==> src/rtl/id_ex_stage_pkg.sv <==
// Shared definitions for the ID/EX pipeline register: instruction class
// codes, the per-edge update selector and a small decode helper.
package id_ex_stage_pkg;

    // Instruction classes seen by the ID/EX register. NOP is the bubble code.
    typedef enum logic [2:0] {
        INS_ID_NOP   = 3'd0,
        INS_ID_RTYPE = 3'd1,
        INS_ID_LW    = 3'd2,
        INS_ID_SW    = 3'd3,
        INS_ID_BEQ   = 3'd4,
        INS_ID_J     = 3'd5
    } ins_id_e;

    // What the EX register bank does on the next rising edge.
    typedef enum logic [1:0] {
        EX_BUBBLE  = 2'd0,
        EX_KEEP    = 2'd1,
        EX_CAPTURE = 2'd2
    } ex_upd_e;

    localparam logic [4:0] REG_ZERO = 5'd0;
    localparam int         INS_W    = 3;
    localparam int         REG_W    = 5;
    localparam int         ALU_W    = 4;

    // True when the instruction class produces its result only after MEM.
    function automatic logic is_load(input logic [INS_W-1:0] ins);
        return ins == INS_ID_LW;
    endfunction

endpackage

==> src/rtl/id_ex_stage_if.sv <==
// ID-side and EX-side field bundle of the ID/EX register. The ID stage is
// the master (drives id_*, observes ex_*); the register is the slave.
interface id_ex_stage_if
    import id_ex_stage_pkg::*;
#(
    parameter int DATA_W = 32
);
    logic                     id_valid;
    logic [INS_W-1:0]         id_ins_id;
    logic [REG_W-1:0]         id_rs;
    logic [REG_W-1:0]         id_rt;
    logic [REG_W-1:0]         id_rd;
    logic                     id_uses_rs;
    logic                     id_uses_rt;
    logic signed [DATA_W-1:0] id_rs_data;
    logic signed [DATA_W-1:0] id_rt_data;
    logic signed [DATA_W-1:0] id_imm;
    logic [ALU_W-1:0]         id_alu_op;

    logic                     ex_valid;
    logic [INS_W-1:0]         ex_ins_id;
    logic [REG_W-1:0]         ex_rs;
    logic [REG_W-1:0]         ex_rt;
    logic [REG_W-1:0]         ex_rd;
    logic signed [DATA_W-1:0] ex_rs_data;
    logic signed [DATA_W-1:0] ex_rt_data;
    logic signed [DATA_W-1:0] ex_imm;
    logic [ALU_W-1:0]         ex_alu_op;

    modport master (
        output id_valid, id_ins_id, id_rs, id_rt, id_rd, id_uses_rs, id_uses_rt,
               id_rs_data, id_rt_data, id_imm, id_alu_op,
        input  ex_valid, ex_ins_id, ex_rs, ex_rt, ex_rd, ex_rs_data, ex_rt_data,
               ex_imm, ex_alu_op
    );

    modport slave (
        input  id_valid, id_ins_id, id_rs, id_rt, id_rd, id_uses_rs, id_uses_rt,
               id_rs_data, id_rt_data, id_imm, id_alu_op,
        output ex_valid, ex_ins_id, ex_rs, ex_rt, ex_rd, ex_rs_data, ex_rt_data,
               ex_imm, ex_alu_op
    );
endinterface

==> src/rtl/id_ex_stage_load_use_detect.sv <==
// Combinational load-use hazard detector: flags an ID instruction that
// reads the destination of a load still sitting in EX. A load to $0 never
// hazards, and a source field the decoder marks unused is ignored.
module load_use_detect
    import id_ex_stage_pkg::*;
(
    input  logic             ex_valid,
    input  logic [INS_W-1:0] ex_ins_id,
    input  logic [REG_W-1:0] ex_rd,
    input  logic             id_valid,
    input  logic [REG_W-1:0] id_rs,
    input  logic [REG_W-1:0] id_rt,
    input  logic             id_uses_rs,
    input  logic             id_uses_rt,
    output logic             load_use
);
    logic rs_hit;
    logic rt_hit;

    assign rs_hit   = id_uses_rs & (id_rs == ex_rd);
    assign rt_hit   = id_uses_rt & (id_rt == ex_rd);
    assign load_use = ex_valid & is_load(ex_ins_id) & (ex_rd != REG_ZERO)
                    & id_valid & (rs_hit | rt_hit);
endmodule

==> src/rtl/id_ex_stage.sv <==
// ID/EX pipeline register with load-use bubble insertion. Update priority
// on each edge: flush, hold, load-use bubble, capture, idle bubble. A bubble
// clears the control fields only; data fields keep stale values since
// ex_valid=0 and ex_rd=0 make downstream ignore them.
module id_ex_stage
    import id_ex_stage_pkg::*;
#(
    parameter int DATA_W = 32,
    parameter int CNT_W  = 16
)(
    input  logic             clk,
    input  logic             rst_n,
    id_ex_stage_if.slave     bus,
    input  logic             flush_ex,
    input  logic             hold,
    output logic             stall_if_id,
    output logic [CNT_W-1:0] lu_stall_cnt
);
    // Saturating increment: the bubble counter sticks at all-ones.
    function automatic logic [CNT_W-1:0] sat_inc(input logic [CNT_W-1:0] v);
        return (&v) ? v : v + CNT_W'(1);
    endfunction

    logic                     load_use;
    ex_upd_e                  upd;
    logic                     cnt_inc;
    logic signed [DATA_W-1:0] cap_rs_data;
    logic signed [DATA_W-1:0] cap_rt_data;
    logic signed [DATA_W-1:0] cap_imm;

    assign cap_rs_data = bus.id_rs_data;
    assign cap_rt_data = bus.id_rt_data;
    assign cap_imm     = bus.id_imm;

    load_use_detect u_lud (
        .ex_valid   (bus.ex_valid),
        .ex_ins_id  (bus.ex_ins_id),
        .ex_rd      (bus.ex_rd),
        .id_valid   (bus.id_valid),
        .id_rs      (bus.id_rs),
        .id_rt      (bus.id_rt),
        .id_uses_rs (bus.id_uses_rs),
        .id_uses_rt (bus.id_uses_rt),
        .load_use   (load_use)
    );

    // A flush squashes the hazard, so upstream must not freeze in that case.
    assign stall_if_id = load_use & ~flush_ex;

    // Select the register-bank action; only an actually inserted load-use
    // bubble advances the counter.
    always_comb begin
        upd     = EX_BUBBLE;
        cnt_inc = 1'b0;
        if (flush_ex) begin
            upd = EX_BUBBLE;
        end else if (hold) begin
            upd = EX_KEEP;
        end else if (load_use) begin
            upd     = EX_BUBBLE;
            cnt_inc = 1'b1;
        end else if (bus.id_valid) begin
            upd = EX_CAPTURE;
        end
    end

    // Control fields: cleared on a bubble, copied on capture, kept on hold.
    always_ff @(posedge clk or negedge rst_n) begin
        if (!rst_n) begin
            bus.ex_valid  <= 1'b0;
            bus.ex_ins_id <= INS_ID_NOP;
            bus.ex_rs     <= REG_ZERO;
            bus.ex_rt     <= REG_ZERO;
            bus.ex_rd     <= REG_ZERO;
            bus.ex_alu_op <= '0;
        end else begin
            case (upd)
                EX_BUBBLE: begin
                    bus.ex_valid  <= 1'b0;
                    bus.ex_ins_id <= INS_ID_NOP;
                    bus.ex_rs     <= REG_ZERO;
                    bus.ex_rt     <= REG_ZERO;
                    bus.ex_rd     <= REG_ZERO;
                    bus.ex_alu_op <= '0;
                end
                EX_CAPTURE: begin
                    bus.ex_valid  <= 1'b1;
                    bus.ex_ins_id <= bus.id_ins_id;
                    bus.ex_rs     <= bus.id_rs;
                    bus.ex_rt     <= bus.id_rt;
                    bus.ex_rd     <= bus.id_rd;
                    bus.ex_alu_op <= bus.id_alu_op;
                end
                default: ;
            endcase
        end
    end

    // Data fields only load on capture; bubbles leave them stale.
    always_ff @(posedge clk or negedge rst_n) begin
        if (!rst_n) begin
            bus.ex_rs_data <= '0;
            bus.ex_rt_data <= '0;
            bus.ex_imm     <= '0;
        end else if (upd == EX_CAPTURE) begin
            bus.ex_rs_data <= cap_rs_data;
            bus.ex_rt_data <= cap_rt_data;
            bus.ex_imm     <= cap_imm;
        end
    end

    // Count inserted load-use bubbles, saturating.
    always_ff @(posedge clk or negedge rst_n) begin
        if (!rst_n) begin
            lu_stall_cnt <= '0;
        end else if (cnt_inc) begin
            lu_stall_cnt <= sat_inc(lu_stall_cnt);
        end
    end
endmodule

==> src/flat_wrapper.sv <==
// flat-port wrapper written by rule: the top's interface ports become plain ports
module id_ex_stage_flat import id_ex_stage_pkg::*;
#(
    parameter int DATA_W = 32,
    parameter int CNT_W  = 16
)
  (clk, rst_n, flush_ex, hold, stall_if_id, lu_stall_cnt, bus_id_valid, bus_id_ins_id, bus_id_rs, bus_id_rt, bus_id_rd, bus_id_uses_rs, bus_id_uses_rt, bus_id_rs_data, bus_id_rt_data, bus_id_imm, bus_id_alu_op, bus_ex_valid, bus_ex_ins_id, bus_ex_rs, bus_ex_rt, bus_ex_rd, bus_ex_rs_data, bus_ex_rt_data, bus_ex_imm, bus_ex_alu_op);
  id_ex_stage_if #(.DATA_W(DATA_W)) bus_i ();
  input  logic clk;
  input  logic rst_n;
  input  logic flush_ex;
  input  logic hold;
  output logic stall_if_id;
  output logic [CNT_W-1:0] lu_stall_cnt;
  input wire logic [$bits(bus_i.id_valid)-1:0] bus_id_valid;
  input wire logic [$bits(bus_i.id_ins_id)-1:0] bus_id_ins_id;
  input wire logic [$bits(bus_i.id_rs)-1:0] bus_id_rs;
  input wire logic [$bits(bus_i.id_rt)-1:0] bus_id_rt;
  input wire logic [$bits(bus_i.id_rd)-1:0] bus_id_rd;
  input wire logic [$bits(bus_i.id_uses_rs)-1:0] bus_id_uses_rs;
  input wire logic [$bits(bus_i.id_uses_rt)-1:0] bus_id_uses_rt;
  input wire logic [$bits(bus_i.id_rs_data)-1:0] bus_id_rs_data;
  input wire logic [$bits(bus_i.id_rt_data)-1:0] bus_id_rt_data;
  input wire logic [$bits(bus_i.id_imm)-1:0] bus_id_imm;
  input wire logic [$bits(bus_i.id_alu_op)-1:0] bus_id_alu_op;
  output wire logic [$bits(bus_i.ex_valid)-1:0] bus_ex_valid;
  output wire logic [$bits(bus_i.ex_ins_id)-1:0] bus_ex_ins_id;
  output wire logic [$bits(bus_i.ex_rs)-1:0] bus_ex_rs;
  output wire logic [$bits(bus_i.ex_rt)-1:0] bus_ex_rt;
  output wire logic [$bits(bus_i.ex_rd)-1:0] bus_ex_rd;
  output wire logic [$bits(bus_i.ex_rs_data)-1:0] bus_ex_rs_data;
  output wire logic [$bits(bus_i.ex_rt_data)-1:0] bus_ex_rt_data;
  output wire logic [$bits(bus_i.ex_imm)-1:0] bus_ex_imm;
  output wire logic [$bits(bus_i.ex_alu_op)-1:0] bus_ex_alu_op;
  assign bus_i.id_valid = bus_id_valid;
  assign bus_i.id_ins_id = bus_id_ins_id;
  assign bus_i.id_rs = bus_id_rs;
  assign bus_i.id_rt = bus_id_rt;
  assign bus_i.id_rd = bus_id_rd;
  assign bus_i.id_uses_rs = bus_id_uses_rs;
  assign bus_i.id_uses_rt = bus_id_uses_rt;
  assign bus_i.id_rs_data = bus_id_rs_data;
  assign bus_i.id_rt_data = bus_id_rt_data;
  assign bus_i.id_imm = bus_id_imm;
  assign bus_i.id_alu_op = bus_id_alu_op;
  assign bus_ex_valid = bus_i.ex_valid;
  assign bus_ex_ins_id = bus_i.ex_ins_id;
  assign bus_ex_rs = bus_i.ex_rs;
  assign bus_ex_rt = bus_i.ex_rt;
  assign bus_ex_rd = bus_i.ex_rd;
  assign bus_ex_rs_data = bus_i.ex_rs_data;
  assign bus_ex_rt_data = bus_i.ex_rt_data;
  assign bus_ex_imm = bus_i.ex_imm;
  assign bus_ex_alu_op = bus_i.ex_alu_op;
  id_ex_stage #(.DATA_W(DATA_W), .CNT_W(CNT_W)) u_core (.clk(clk), .rst_n(rst_n), .bus(bus_i), .flush_ex(flush_ex), .hold(hold), .stall_if_id(stall_if_id), .lu_stall_cnt(lu_stall_cnt));
endmodule
==> config.mk <==
export PLATFORM = ihp-sg13g2
export DESIGN_NAME = id_ex_stage_flat
export DESIGN_NICKNAME = d
export VERILOG_FILES = /design/src/rtl/id_ex_stage_pkg.sv /design/src/rtl/id_ex_stage_if.sv /design/src/rtl/id_ex_stage_load_use_detect.sv /design/src/rtl/id_ex_stage.sv /design/src/flat_wrapper.sv
export SDC_FILE = /design/constraint.sdc
export NUM_CORES = 1
export LEC_CHECK = 0
export ABC_CLOCK_PERIOD_IN_PS = 2000
export BUFFER_PORTS_ARGS = -buffer_cell sg13g2_buf_2
export CORE_MARGIN = 20
export CORE_UTILIZATION = 48
export DETAILED_ROUTE_END_ITERATION = 8
export PLACE_DENSITY = 0.92
export SYNTH_ARGS = -nofsm -noshare
export SYNTH_HDL_FRONTEND = slang
export SYNTH_HIERARCHICAL = 1
export SYNTH_SLANG_ARGS = --single-unit
==> constraint.sdc <==
create_clock -name clk -period 2 [get_ports clk]
set_input_delay 0.2 -clock clk [delete_from_list [all_inputs] [get_ports clk]]
set_output_delay 0.2 -clock clk [all_outputs]
set_load 0.05 [all_outputs]
Word level (Yosys, flattened, before mapping)
Index checks and enable logic that the tools add are counted.
{"block": "classes", "add_sub_neg": 1, "eq_ne": 4, "n_mux": 13, "bitwise": 10, "reduce_logical": 5}
{"op": "case mux 5 bit (2 select lines)", "n": 3}
{"op": "adder 16 x 1 -> 16 bit, second input constant", "n": 1}
{"op": "AND reduction 16 bit", "n": 1}
{"op": "== test 5 bit", "n": 2}
{"op": "2-to-1 mux 2 bit", "n": 4}
{"op": "case mux 4 bit (2 select lines)", "n": 1}
{"op": "AND 1 bit", "n": 7}
{"op": "case mux 3 bit (2 select lines)", "n": 1}
{"op": "nonzero test 5 bit", "n": 1}
{"op": "== test 3 x 2 -> 1 bit, second input constant", "n": 1}
{"op": "2-to-1 mux 1 bit", "n": 3}
{"op": "== test 2 bit, second input constant", "n": 1}
{"op": "zero test 2 bit", "n": 1}
{"op": "inverter 1 bit", "n": 2}
{"op": "case mux 1 bit (2 select lines)", "n": 1}
{"op": "AND reduction 2 bit", "n": 1}
{"op": "nonzero test 2 bit", "n": 1}
{"op": "OR 1 bit", "n": 1}
{"block": "totals", "regBits": 135, "in_bits": 125, "out_inout_bits": 136, "elab_cells": 43}

Longest topological paths before layout
Gate-level depths: netlist of run 1.
{"block": "logic_depth", "word_depth": 10, "ltp_mapped": 11}

Modules after synthesis
The synthesis of run 1 kept the hierarchy.
{"mod": "id_ex_stage", "n_inst": 1, "cells_each": 361, "area_each_um2": 9570.1, "seq_area_each_um2": 6613.5}
{"mod": "load_use_detect", "n_inst": 1, "cells_each": 19, "area_each_um2": 234.1, "seq_area_each_um2": 0.0}

Worst setup path before layout of run 1
No wires, ideal clock.
{"block": "synth_timing", "path_kind": "register to register", "from": "reg u_core/bus.ex_rd[1] (netlist name)", "to": "reg u_core.lu_stall_cnt[14]", "setup_ns": 0.124, "arrival_time_ns": 1.757, "t_required_ns": 1.876, "setup_slack_ns": 0.119, "path_stages_with_launch": 9, "path_buffers": 0, "cell_sequence": "dfrbpq_1 > xor2_1 > nor4_1 > nand3_1 > a221oi_1 > inv_1 > nor4_2 > and4_1 > mux2_1"}
{"block": "synth_via", "elab_chain_len": 8}
{"item": "== test 5 bit, or another cell as far along", "line_no": "id_ex_stage_load_use_detect.sv:20", "rtl": "assign rs_hit = id_uses_rs & (id_rs == ex_rd);"}
{"item": "AND 1 bit, on equally long branches", "line_no": "id_ex_stage_load_use_detect.sv:20, id_ex_stage_load_use_detect.sv:21, id_ex_stage_load_use_detect.sv:22"}
{"item": "OR 1 bit / AND 1 bit (equally long branches)", "line_no": "id_ex_stage_load_use_detect.sv:23", "rtl": "& id_valid & (rs_hit | rt_hit);"}
{"item": "AND 1 bit (*)", "line_no": "id_ex_stage_load_use_detect.sv:23"}
{"item": "via u_core.load_use", "line_no": "id_ex_stage.sv:24", "rtl": "logic load_use;"}
{"item": "2-to-1 mux 1 bit (*)", "line_no": "id_ex_stage.sv:59", "rtl": "end else if (load_use) begin"}
{"item": "2-to-1 mux 1 bit (*)", "line_no": "id_ex_stage.sv:57", "rtl": "end else if (hold) begin"}
{"item": "2-to-1 mux 1 bit (*)", "line_no": "id_ex_stage.sv:55", "rtl": "if (flush_ex) begin"}
{"item": "AND reduction 2 bit (no line) (*)"}
{"item": "end signal, assigned", "line_no": "id_ex_stage.sv:117", "rtl": "lu_stall_cnt <= sat_inc(lu_stall_cnt);"}
{"item": "end, declared", "line_no": "id_ex_stage.sv:17", "rtl": "output logic [CNT_W-1:0] lu_stall_cnt"}
The timed path passes the listed nets; every way through them passes the cells marked *.
A chain may end at the register's enable or synchronous reset.

Worst setup path after layout of run 1
{"block": "layout_timing", "from": "reg u_core/bus.ex_rd[3] (netlist name)", "to": "reg u_core.lu_stall_cnt[10]"}
{"block": "layout_via", "elab_chain_len": 8}
{"item": "== test 5 bit, or another cell as far along", "line_no": "id_ex_stage_load_use_detect.sv:20"}
{"item": "AND 1 bit, on equally long branches", "line_no": "id_ex_stage_load_use_detect.sv:20, id_ex_stage_load_use_detect.sv:21, id_ex_stage_load_use_detect.sv:22"}
{"item": "OR 1 bit / AND 1 bit (equally long branches)", "line_no": "id_ex_stage_load_use_detect.sv:23"}
{"item": "AND 1 bit (*)", "line_no": "id_ex_stage_load_use_detect.sv:23"}
{"item": "via u_core.load_use", "line_no": "id_ex_stage.sv:24"}
{"item": "2-to-1 mux 1 bit (*)", "line_no": "id_ex_stage.sv:59"}
{"item": "2-to-1 mux 1 bit (*)", "line_no": "id_ex_stage.sv:57"}
{"item": "2-to-1 mux 1 bit (*)", "line_no": "id_ex_stage.sv:55"}
{"item": "AND reduction 2 bit (no line) (*)"}
Marks and branches as above.

==> results of run 1 <==
## registers in the layout, indices dropped and copies added (netlist names), 3 cells and up
| register | flops |
|---|---|
| u_core/bus.ex_alu_op | 4 |
| u_core/bus.ex_imm | 32 |
| u_core/bus.ex_rt_data | 32 |
| u_core/bus.ex_ins_id | 3 |
| u_core/bus.ex_rt | 5 |
| u_core/bus.ex_rs_data | 32 |
| u_core/lu_stall_cnt | 16 |
| u_core/bus.ex_rs | 5 |
| u_core/bus.ex_rd | 5 |
## per-layer routing
layer	track usage [%]	wire length, µm	vias to the layer above
Metal2	28.1	14700	2044
Metal1	-	-	2167
Metal4	0.0674	682	0
Metal5	0	0	-
Metal3	14.1	10400	91
## power groups by stage
| stage | logic [mW] | clock network, mW | registers, mW |
|---|---|---|---|
| after global routing | 1.43 | 3.51 | 4.26 |
| after detailed placement | 1.36 | 0 | 4.25 |
| after CTS | 1.38 | 3.36 | 4.23 |
| final | 1.37 | 3.35 | 4.23 |
| after floorplan | 0.239 | 0 | 4.84 |
| after global placement | 1.34 | 0 | 4.24 |
## what timing repair did
action                                  CTS  global route
resized for setup                         0             4
hold buffers                              1             0
hold endpoints to repair                  1             0
endpoints found under the setup margin    0            60
setup buffers                             0             4
## logic make-up after synthesis
kind of cell	count (synthesis)	synth area share, %
DFF	135	67.5
muxes	100	18.5
buffers and inverters	44	2.94
xor gates and xnor gates	14	2.07
and+or+nand+nor	50	5.03
AOI/OAI and AO/OA	37	3.97
## cells in the final DEF, fill, tap and decap left out, types with 3 or more instances in the layout
cell / instances
sg13g2_buf_4: 7
sg13g2_nor2_1: 4
sg13g2_a21oi_1: 8
sg13g2_nor4_1: 5
sg13g2_mux2_1: 99
sg13g2_nand4_1: 5
sg13g2_buf_1: 43
sg13g2_dfrbpq_1: 135
sg13g2_buf_16: 16
sg13g2_and4_1: 3
sg13g2_nand3_1: 10
sg13g2_and2_1: 7
sg13g2_buf_8: 34
sg13g2_o21ai_1: 3
sg13g2_buf_2: 265
sg13g2_a22oi_1: 23
sg13g2_xor2_1: 8
sg13g2_inv_1: 33
sg13g2_xnor2_1: 6
sg13g2_nand2_1: 5
## cell type report
cell class / instances / area share (%)
timing repair buffer: 317 / 20.3
multi-input combinational: 201 / 20.7
sequential: 135 / 47.0
inverter: 27 / 1.06
clock inverter: 7 / 0.271
clock buffer: 49 / 10.7
## path summary, 6_finish.rpt
| path | from | endpoint | slack (ns) |
|---|---|---|---|
| worst max-delay path | u_core/bus.ex_rd[3] | u_core/lu_stall_cnt[10] | 0.13 |
| worst min-delay path | bus_id_rs_data[17] | u_core/bus.ex_rs_data[17] | 0.03 |
| worst max register to register | u_core/bus.ex_rd[3] | u_core/lu_stall_cnt[10] | 0.13 |
| worst min register to register | u_core/lu_stall_cnt[10] | u_core/lu_stall_cnt[10] | 0.30 |
| max in group asynchronous | rst_n | u_core/bus.ex_rt_data[26] | 1.23 |
| min in group asynchronous | rst_n | u_core/bus.ex_rs_data[21] | 0.10 |
## synthesized netlist by cell type, drive strengths merged
cell	number	area [µm²]
inv	27	147
or2	1	9.07
a21o	2	25.4
buf	17	142
nand3	10	90.7
dfrbpq	135	6610
nand2	5	36.3
xnor2	6	87.1
and4	3	43.5
nor3	1	9.07
nand4	5	54.4
xor2	8	116
a221oi	1	14.5
o21ai	3	27.2
nand3b	1	12.7
and2	7	63.5
nor2	5	36.3
a21oi	8	72.6
nor2b	2	18.1
nand2b	2	18.1
mux2	100	1820
a22oi	23	250
and3	2	25.4
nor4	6	76.2
## metrics by stage
stage	area (µm²)	power [mW]	hold WS [ns]	setup TNS [ns]	cells
floorplan	9810	5.08	0.297	0	380
global placement	12500	5.58	0.282	0	675
detailed placement	12500	5.62	0.292	0	675
CTS	14000	8.97	0.00150	0	732
global route	14100	9.20	0.000215	-0.0140	736
finish	14100	8.96	0.0291	0	736
==> impl.org, run 1 <==
** Finish
- In the final layout, the multi-input gates occupy between 2000 and 3000 µm².
- At the end of the flow, the number of nets in the layout was 856.
- Of the cells placed in the final design, the portion with a size suffix greater than 1 is roughly 44%.
- The repair_antennas step left the layout with diodes totalling 0.
- Core Util, Final :: a little over two thirds
- Area of all sequential standard cells :: about 6600 µm²
- Filler Cell Count :: slightly above 800
- Layout overhead on the synthesized area :: 43.5%

** Logic synthesis
- In this run the cell area of the synthesized design comes to 9810 µm².
- Synthesized area per cell :: 25.8 µm²
- During synthesis, Yosys emitted a total of 5 warnings.
- Net count after synthesis :: between 500 and 600
- After synthesis, the netlist uses 27 different library cells.
- Sequential-to-total area share from yosys stat :: 67.5%
- Synthesis produced 380 cells.
- Synthesis inferred about 140 register bits.

** Clocking
- The longest clock path from root to sink contains 3 buffers.
- Clock root buffer :: sg13g2_buf_8
- For this design, the sink count on the clock tree is about 140.
- TritonCTS buffer count :: 49
- Clock tree from TritonCTS :: built
- The H-tree generated during clock tree synthesis spans 5 levels.
- At the later pin of the worst-skew pair, clock insertion delay measures roughly 0.36 ns.
- Clock-pin slew was measured on the worst setup and hold paths at 0.03 ns.

** Setup path
- Together, buffers and inverters on the worst path number 2.
- Largest delay share family, worst path :: simple AND/OR/NAND/NOR gates
- Number of logic stages on the critical path including buffering :: 9
- Slowest library cell on the worst path :: sg13g2_a221oi_1
- Highest cell delay on the worst timing path :: about 0.24 ns
- Data arrives at the worst endpoint at approximately 2.1 ns.
- Crit. End Element :: flop
- Traced cell by cell, the critical path runs through xor2_1, nor4_1, nand3_1, a221oi_1, inv_2, nor4_2, buf_1, nand4_1, xnor2_1.
- CP startpoint kind :: flop
- Reg2Reg Depth :: 9
- Setup CP Type :: flop to flop
- At the worst endpoint, the required time is approximately 2.2 ns.
- Maximum net fanout on the critical path :: 8

** Worst hold path
- Classification of the worst-slack hold path :: input port to flop
- Hold Path Cell Cnt :: 2

** Floorplanning
- Site row count :: 37
- The floorplan step defined a die boundary enclosing 33500 µm².
- Across the placement rows, the number of tap cells is 0.
- In this run the count of I/O pins placed on the die edge is ~260.
- In this run the standard cell core region covers between 15000 and 20000 µm².
- Effective utilization at floorplan :: about half
- The die is 183 µm tall.
- Die extent in x :: about 180 µm

** Power
- Of the total power, the clock network draws about 37%.
- Power dissipated by switching net loads :: ~2 mW
- Leak :: roughly 500 nW
- Per report_power, the sequential group accounts for between 40 and 50% of the total.
- Pint :: around 6.9 mW
- Power spread over the standard cell area amounts to 637 nW/µm².
- Switching portion of total power :: between 20% and 30%
- Worst-case vdd ir drop :: 7.29 mV
- Combinational cells account for approximately 15% of the total power.

** Drt
- Dividing the detail-routed via count by the number of cells gives around 6.
- For this run, design rule violations remaining after detail routing come to 0.
- The pre-antenna-repair detailed-routing pass consisted of 4 iterations.
- ANT nets after route :: 0
- Total Routed Length :: approximately 26 mm
- Summing over every cut layer, the via total after detailed routing is 4302.
- Iter 0 DRT Violations :: ~290
- After detailed routing, the average wire length per cell comes to ~35 µm.

** Global route
- Entering global routing, the biggest net connects 17 pins.
- Wire length of the first global-routing pass :: around 37 mm
- The number of global-route vias before repair was approximately 4600.
- Final global-route overflow total :: 0
- Global routing used 10.1% of the available tracks across all layers.
- The initial antenna violation count is 0.

** Status
- Outcome :: finished, violations left
- Violations in the final reports :: max-fanout violations

** STA
- The worst path uses between 90% and 100% of the clock period.
- Setup violation total in the final timing report :: 0
- Number of max-fanout violations in the final report :: 1
- Number of pins exceeding their max-slew limit in the final report :: 0
- For the final database, setup skew stands at roughly 0.0081 ns.
- Static timing analysis puts the maximum clock frequency at around 540 MHz.
- Tightest slew margin relative to the limit :: 83.2%
- At the pin with the least slew margin, the transition time is approximately 0.42 ns.
- Post-route minimum period :: between 1.5 and 2 ns
- The final count of hold timing violations was 0.
- Setup slack closes at ~0.13 ns.

** Placement
- During placement, the flow inserted port buffers numbering 260.
- Detailed placer's ending HPWL :: ~20 mm
- GP Congestion :: between 0.6 and 0.7
- Prior to clock tree synthesis, the placed netlist has a worst setup slack of 0.117 ns.

** Job
- Max capacitance violation total :: 0
(Power assumes the default switching activity.)
==> run 2, diff against run 1 <==
--- a/config.mk
+++ b/config.mk
@@ -7,8 +7,10 @@
 export LEC_CHECK = 0
 export ABC_CLOCK_PERIOD_IN_PS = 2000
 export BUFFER_PORTS_ARGS = -buffer_cell sg13g2_buf_2
+export CELL_PAD_IN_SITES_DETAIL_PLACEMENT = 0
+export CELL_PAD_IN_SITES_GLOBAL_PLACEMENT = 1
 export CORE_MARGIN = 20
-export CORE_UTILIZATION = 48
+export CORE_UTILIZATION = 39
 export DETAILED_ROUTE_END_ITERATION = 8
 export PLACE_DENSITY = 0.92
 export SYNTH_ARGS = -nofsm -noshare
==> impl.org, run 2 (same netlist as run 1, synthesis figures left out) <==
** Status
- The run finished, with violations left.
- The final reports fail on max-fanout violations.

** Floorplanning
- Die area :: 39400 µm² (+18%)
- Die extent in x :: 199 µm (+8.5%)
- Die Y-Extent :: 199 µm (+8.5%)
- Effective utilization at floorplan :: 39.9% (-9.2 points)
- N_taps :: 0 (unchanged)
- The standard cell core area was 24500 µm² (+23%).
- The top-level port count is 261 (unchanged).
- The placement row count came to 41 (+11%).

** Job
- Max capacitance violation total :: 0 (unchanged)

** Global route
- The maximum number of pins on one net before global-route repair is 17 (unchanged).
- The number of global-route vias before repair came to 4613 (+1.3%).
- The remaining global-route overflow is 0 (unchanged).
- The initial antenna violation count was 0 (unchanged).
- Overall Global Routing Usage :: 8.44% (-1.7 points)
- Wire length of the first global-routing pass :: 36.5 mm (-2.0%)

** Clocking
- CTS Sinks :: 135 (unchanged)
- Level count of the clock H-tree :: 5 (unchanged)
- Reg clk slew, reported paths :: 0.03 ns (about the same)
- TritonCTS built the clock tree.
- Clock root buffer :: sg13g2_buf_8
- The total CTS buffers was 49 (unchanged).
- The insertion delay to the later sink of the worst-skew pair came to 0.38 ns (+0.02 ns).
- Maximum buffer depth of the clock tree :: 3 (unchanged)

** Drt
- Detailed-router iteration count before antenna repair :: 4 (unchanged)
- ANT nets after route :: 0 (unchanged)
- The total DRC errors in the routed layout is 0 (unchanged).
- The average via count per standard cell was 5.71 (-2.3%).
- Total via count after detailed routing :: 4546 (+5.7%)
- The average wire length per cell after detail routing came to 34.6 µm (-1.2%).
- Iter 0 DRT Violations :: 212 (-26%)
- The aggregate routed wire length is 27.5 mm (+6.8%).

** Finish
- Registers with the most flip-flops :: u_core/bus.ex_imm (32), u_core/bus.ex_rs_data (32), u_core/bus.ex_rt_data (32)
- Leading cell type in the layout, fill and taps excluded :: sg13g2_buf_2
- The final-stage net count is 916 (+7.0%).
- The filler cell count was 1111 (+36%).
- The ratio of cells with drive above 1 in the final layout is 41.0% (-3.5 points).
- The final standard cell utilization of the core is 61.6% (-9.0 points).
- Antenna Cells :: 0 (unchanged)
- Leaving out fill and tap cells, the most frequent cells in the layout are sg13g2_buf_2 (263), sg13g2_dfrbpq_1 (135), sg13g2_mux2_1 (99).
- The area growth from synthesis to layout is 54.2%.

** Setup path
- The worst setup path is launched from an input port.
- Maximum net fanout on the critical path :: 4 (-4)
- Critical path endpoint :: stall_if_id
- Reg2Reg Depth :: 9 (unchanged)
- Slowest library cell on the worst path :: sg13g2_dlygate4sd3_1
- The startpoint identified for the worst register-to-register timing path is u_core/bus.ex_rd[0].
- The worst stage delay on the critical path is 0.37 ns (+0.13 ns).
- Setup CP Type :: input port to primary output
- Worst setup path start :: bus_id_rs[0]
- Walking the worst path, the cells encountered are dlygate4sd3_1, buf_2, xor2_1, nor4_1, nand3_1, a221oi_1, inv_1, buf_1, nor2_2, buf_8.
- The worst reg-to-reg setup slack came to 0.23 ns (+0.10 ns).
- Data arrival time of the critical path :: 1.64 ns (-0.46 ns)
- The endpoint required time on the critical path was 1.80 ns (-0.44 ns).
- STA classifies the critical path endpoint as a primary output.
- Critical register-to-register path endpoint :: u_core/bus.ex_imm[30]

** STA
- The final worst clock skew was 0.0198 ns (+0.0117 ns).
- TNS Setup :: 0 ns (unchanged)
- Post-route minimum period :: 1.84 ns (-0.0282 ns)
- The transition time at the pin with the least slew margin came to 0.426 ns (+0.00478 ns).
- Max frequency :: 544 MHz (+1.5%)
- The headroom to the max-slew limit is 83.0% (-0.19 points).
- Number of max-fanout violations in the final report :: 1 (unchanged)
- The tightest hold margin came to 0.0211 ns (-0.00801 ns).
- The part of the cycle the worst path needs was 91.9% (-1.4 points).
- The total of endpoints with negative setup slack in the final report is 0 (unchanged).
- The final count of hold timing violations came to 0 (unchanged).
- Setup repair after global routing left no endpoint under its margin.
- The number of slew-limit violations in the final report came to 0 (unchanged).

** Worst hold path
- The min-delay analysis places its worst path in the category input port to flop.
- Hold Startpoint :: bus_id_rt_data[7]

** Placement
- GP Congestion :: 0.594 (-1.5%)
- The number of I/O port buffers came to 260 (unchanged).
- Detailed placer's ending HPWL :: 20.3 mm (-0.32%)

** Power
- Power density over the cells :: 598 nW/µm² (-6.0%)
- The static leakage power is 748 nW (+49%).
- The worst ir drop on vdd is 5.13 mV (-30%).
run 2: cell types whose count changed in the layout (fill, tap and decap cells not counted), sizes merged:
cell / change
dlygate4sd3: +65
buf: -5
run 2: worst min path at each step:
stage / to / slack, ns / cells after the start
after floorplan: u_core/bus.ex_alu_op[0] / 0.30 / 0
after global placement: u_core/lu_stall_cnt[10] / 0.28 / 1
after detailed placement: u_core/bus.ex_rt[1] / 0.29 / 2
after CTS: u_core/bus.ex_rt_data[21] / 0.00004 / 2
after global routing: u_core/bus.ex_rt_data[22] / -0.01 / 2
final: u_core/bus.ex_rt_data[7] / 0.02 / 2
run 2: timing repair:
item	in CTS	in global routing
hold endpoints to repair	14	52
resized for setup	0	3
endpoints found under the setup margin	0	1
hold buffers	14	52
setup buffers	0	0
run 2: stage by stage:
step	instance area, µm²	std cells	power, mW	worst slack, ns
global placement	12500	674	5.59	0.209
global route	15100	796	9.30	0.0128
floorplan	9810	380	5.08	0.119
finish	15100	796	9.05	0.162
CTS	14300	744	9.00	0.114
detailed placement	12500	674	5.62	0.184
run 2: worst max-delay path, delay by kind of cell:
family,cells,cell delay [ns]
AOI/OAI and AO/OA,1,0.18
xor gates and xnor gates,1,0.10
buffers and inverters,5,0.80
and+or+nand+nor,3,0.36
run 2: layout make-up:
class | instances | area, µm² | area share [%]
Sequential cell | 135 | 6610 | 43.7
Timing Repair Buffer | 377 | 3910 | 25.9
Multi-Input combinational cell | 201 | 2910 | 19.2
Clock buffer | 49 | 1500 | 9.95
Inverter | 27 | 147 | 0.972
Clock inverter | 7 | 38.1 | 0.252
run 2: power breakdown:
group / switching, mW / internal (mW)
Sequential: 0.142 / 4.10
Clock: 0.971 / 2.38
Combinational: 0.920 / 0.536
Total: 2.03 / 7.01
run 2: per-layer routing:
metal,part of all wire [%],wire length (µm),track usage (%)
Metal2,54,15000,20.9
Metal3,44,12100,13.6
Metal4,1.7,470,0.113
Metal5,0.040,11,0
==> run 3, diff against run 2 <==
--- a/config.mk
+++ b/config.mk
@@ -5,7 +5,7 @@
 export SDC_FILE = /design/constraint.sdc
 export NUM_CORES = 1
 export LEC_CHECK = 0
-export ABC_CLOCK_PERIOD_IN_PS = 2000
+export ABC_CLOCK_PERIOD_IN_PS = 1900
 export BUFFER_PORTS_ARGS = -buffer_cell sg13g2_buf_2
 export CELL_PAD_IN_SITES_DETAIL_PLACEMENT = 0
 export CELL_PAD_IN_SITES_GLOBAL_PLACEMENT = 1
==> constraint.sdc (replaced) <==
create_clock -name clk -period 1.9 [get_ports clk]
set_input_delay 0.19 -clock clk [delete_from_list [all_inputs] [get_ports clk]]
set_output_delay 0.19 -clock clk [all_outputs]
set_load 0.05 [all_outputs]
==> impl.org, run 3 (same netlist as run 1, synthesis figures left out) <==
** Clocking
- The insertion delay to the later sink of the worst-skew pair was 0.37 ns (about the same).
- The tree is rooted in a sg13g2_buf_8.
- The maximum clock path buffer count came to 3 (unchanged).
- Reg clk slew, reported paths :: 0.02 ns (about the same)
- Clock tree from TritonCTS :: built
- Level count of the clock H-tree :: 5 (unchanged)
- The number of sinks on the clock net came to 135 (unchanged).
- TritonCTS buffer count :: 49 (unchanged)

** Floorplanning
- The placement row count is 41 (unchanged).
- N_taps :: 0 (unchanged)
- The die width came to 199 µm (unchanged).
- Std-Cell Core Area :: 24500 µm² (unchanged)
- The initial core utilization is 39.9% (unchanged).
- I/O pin count :: 261 (unchanged)
- Die Y-Extent :: 199 µm (unchanged)
- Die area :: 39400 µm² (unchanged)

** Setup path
- Launch point of the worst reg-to-reg path :: u_core/bus.ex_rd[4]
- The highest net fanout along the worst path was 6 (+2).
- The worst stage delay on the critical path was 0.23 ns (-0.14 ns).
- The worst setup path is of the flop to primary output kind.
- List of cells traversed by the critical path :: xor2_1, nor4_1, nand3_1, a221oi_1, inv_2, nor2_1, buf_2
- Required time worst endpoint :: 1.71 ns (-0.09 ns)
- Worst setup path start :: u_core/bus.ex_rd[4]
- Critical path endpoint :: stall_if_id
- The count of cell instances traversed by the critical path came to 7 (-3).
- Setup slack of the worst register-to-register path :: 0.11 ns (-0.12 ns)
- Slowest library cell on the worst path :: sg13g2_dfrbpq_1
- Data arrival time of the critical path :: 1.60 ns (-0.04 ns)
- The combined buffer and inverter count along the critical path came to 2 (-3).
- Grouping stages by cell kind, the critical path spends the most delay in simple AND/OR/NAND/NOR gates.
- Critical register-to-register path endpoint :: u_core/bus.ex_rs_data[20]
- The worst reg-to-reg path cell count was 9 (unchanged).
- CP startpoint kind :: flop
- STA classifies the critical path endpoint as a primary output.

** STA
- Setup violation total in the final timing report :: 0 (unchanged)
- Post-route setup slack :: 0.106 ns (-0.0556 ns)
- TNS Setup :: 0 ns (unchanged)
- Actual transition at the worst max-transition pin :: 0.408 ns (-0.0183 ns)
- Number of max-fanout violations in the final report :: 1 (unchanged)
- Post-route minimum period :: roughly 1.8 ns
- The number of slew-limit violations in the final report came to 0 (unchanged).
- Max frequency :: approximately 560 MHz
- Part of the cycle the worst path needs :: a little over nine tenths
- The headroom to the max-slew limit is 83.7% (+0.73 points).
- The final worst clock skew was 0.00682 ns (-0.0130 ns).
- Fin. Hold Viols :: 0 (unchanged)

** Power
- Power density over the cells :: 637 nW/µm² (+6.5%)
- The cell internal power dissipation came to 7.36 mW (+5.0%).
- The combinational fraction of design power was 15.9% (-0.2 points).
- The static leakage power was 748 nW (about the same).
- The net switching power came to 2.13 mW (+4.9%).
- Proportion of power drawn by flip-flops and latches :: 46.9% (about the same)
- The worst ir drop on vdd was 8.61 mV (+68%).
- The switching share of power is 22.5% (-0.026 points).
- The share of total power in the clock network is 37.2% (+0.2 points).

** Global route
- The aggregate global-route resource usage was 8.75% (+0.31 points).
- The number of global-route vias before repair came to 4745 (+2.9%).
- The global-route wire length before repair was 37.8 mm (+3.8%).
- Final global-route overflow total :: 0 (unchanged)
- Largest net degree at the start of global routing :: 17 (unchanged)
- Antenna violations before repair :: 0 (unchanged)

** Drt
- DR WL Metal3 :: 11.8 mm (-2.2%)
- Length of routed Metal4 wiring :: 560 µm (+19%)
- The average wire length per cell after detail routing is 33.5 µm (-3.1%).
- Iter 0 DRT Violations :: 147 (-31%)
- The total DRC errors in the routed layout came to 0 (unchanged).
- Detailed-router iteration count before antenna repair :: 4 (unchanged)
- Via-to-Cell Ratio :: 5.65 (-1.1%)
- Total via count after detailed routing :: 4466 (-1.8%)
- The wire length the detailed router placed on Metal2 is 14.2 mm (-5.6%).
- Total Routed Length :: 26.5 mm (-3.7%)
- The count of nets left with antenna violations after detail routing was 0 (unchanged).

** Finish
- Leaving out fill and tap cells, the most frequent cell in the layout is sg13g2_buf_2.
- Share of cells above drive strength 1 :: 39.9% (-1.0 points)
- Registers with the most flip-flops :: u_core/bus.ex_imm (32), u_core/bus.ex_rs_data (32), u_core/bus.ex_rt_data (32)
- Total Nets Final :: 911 (-0.55%)
- The antenna diode instance count came to 0 (unchanged).
- Layout overhead on the synthesized area :: 52.0%
- In the layout the commonest cells are sg13g2_buf_2 (261), sg13g2_dfrbpq_1 (135), sg13g2_mux2_1 (99).

** Status
- The flow ran to the end, but the final reports show violations.
- The checks that failed: max-fanout violations.

** Job
- Max capacitance violation total :: 0 (unchanged)

** Placement
- Detailed placer's ending HPWL :: 20.2 mm (-0.46%)
- Pre-CTS setup slack :: 0.0962 ns (-0.0875 ns)
- GP Congestion :: 0.594 (+0.15%)
- # port buffers :: 260 (unchanged)

** Worst hold path
- Classification of the worst-slack hold path :: input port to flop
## run 3: cell types whose count changed in the layout (fill, tap and decap cells not counted), sizes merged
cell	previous run	this run
buf	360	366
dlygate4sd3	66	55
## run 3: worst min path at each step
stage	depth (start not counted)	start	slack [ns]	endpoint
floorplan	0	rst_n	0.29	u_core/bus.ex_alu_op[0]
global placement	1	u_core/lu_stall_cnt[10]	0.29	u_core/lu_stall_cnt[10]
detailed placement	2	u_core/bus.ex_rt[3]	0.29	u_core/bus.ex_rt[3]
CTS	2	bus_id_imm[18]	0.0004	u_core/bus.ex_imm[18]
global route	2	bus_id_rs_data[9]	0.00004	u_core/bus.ex_rs_data[9]
finish	2	bus_id_imm[29]	0.02	u_core/bus.ex_imm[29]
## run 3: per-layer routing
metal   vias to the layer above  global-route usage [%]  part of all wire, %
Metal1                     2276                       -                    -
Metal2                     2104                    21.9                   53
Metal3                       84                    13.8                   44
Metal4                        2                   0.182                  2.1
Metal5                        -                       0                0.034
## run 3: area by class of cell
cell class,instances,area [µm²]
inverters,27,149
repair buffers,372,3690
clock buffers,49,1500
fillers,1170,9650
flip-flops and latches,135,6610
multi-input cells,201,2900
clock inverters,7,38.1
## run 3: per-stage QoR
| step | area [µm²] | total power, mW | std cells | utilization [%] | hold slack, ns |
|---|---|---|---|---|---|
| global route | 14900 | 9.76 | 791 | 60.7 | 0.0000367 |
| global placement | 12500 | 5.88 | 680 | 50.8 | 0.287 |
| floorplan | 9810 | 5.35 | 380 | - | 0.287 |
| finish | 14900 | 9.50 | 791 | 60.7 | 0.0186 |
| CTS | 14700 | 9.51 | 781 | 60.0 | 0.000384 |
| detailed placement | 12500 | 5.91 | 680 | 50.8 | 0.294 |
## run 3: worst register-to-register path, stage delays in order (launching register included)
cell	delay, ns
sg13g2_dfrbpq_1	0.23
sg13g2_xor2_1	0.13
sg13g2_nor4_1	0.19
sg13g2_nand3_1	0.13
sg13g2_a221oi_1	0.20
sg13g2_inv_2	0.13
sg13g2_and3_1	0.14
sg13g2_buf_1	0.14
sg13g2_buf_1	0.20
sg13g2_mux2_1	0.19
## run 3: what timing repair did
item | 4_1_cts | 5_1_grt
hold buffers | 45 | 10
endpoints found under the setup margin | 0 | 12
endpoints found under the hold margin | 45 | 10
setup buffers | 0 | 0
resized for setup | 0 | 1
## run 3: power groups by stage
stage | Combinational, mW | Clock [mW] | Sequential, mW
finish | 1.51 | 3.53 | 4.46
detailed placement | 1.44 | 0 | 4.47
global placement | 1.42 | 0 | 4.46
global route | 1.57 | 3.71 | 4.49
floorplan | 0.251 | 0 | 5.10
CTS | 1.49 | 3.56 | 4.45
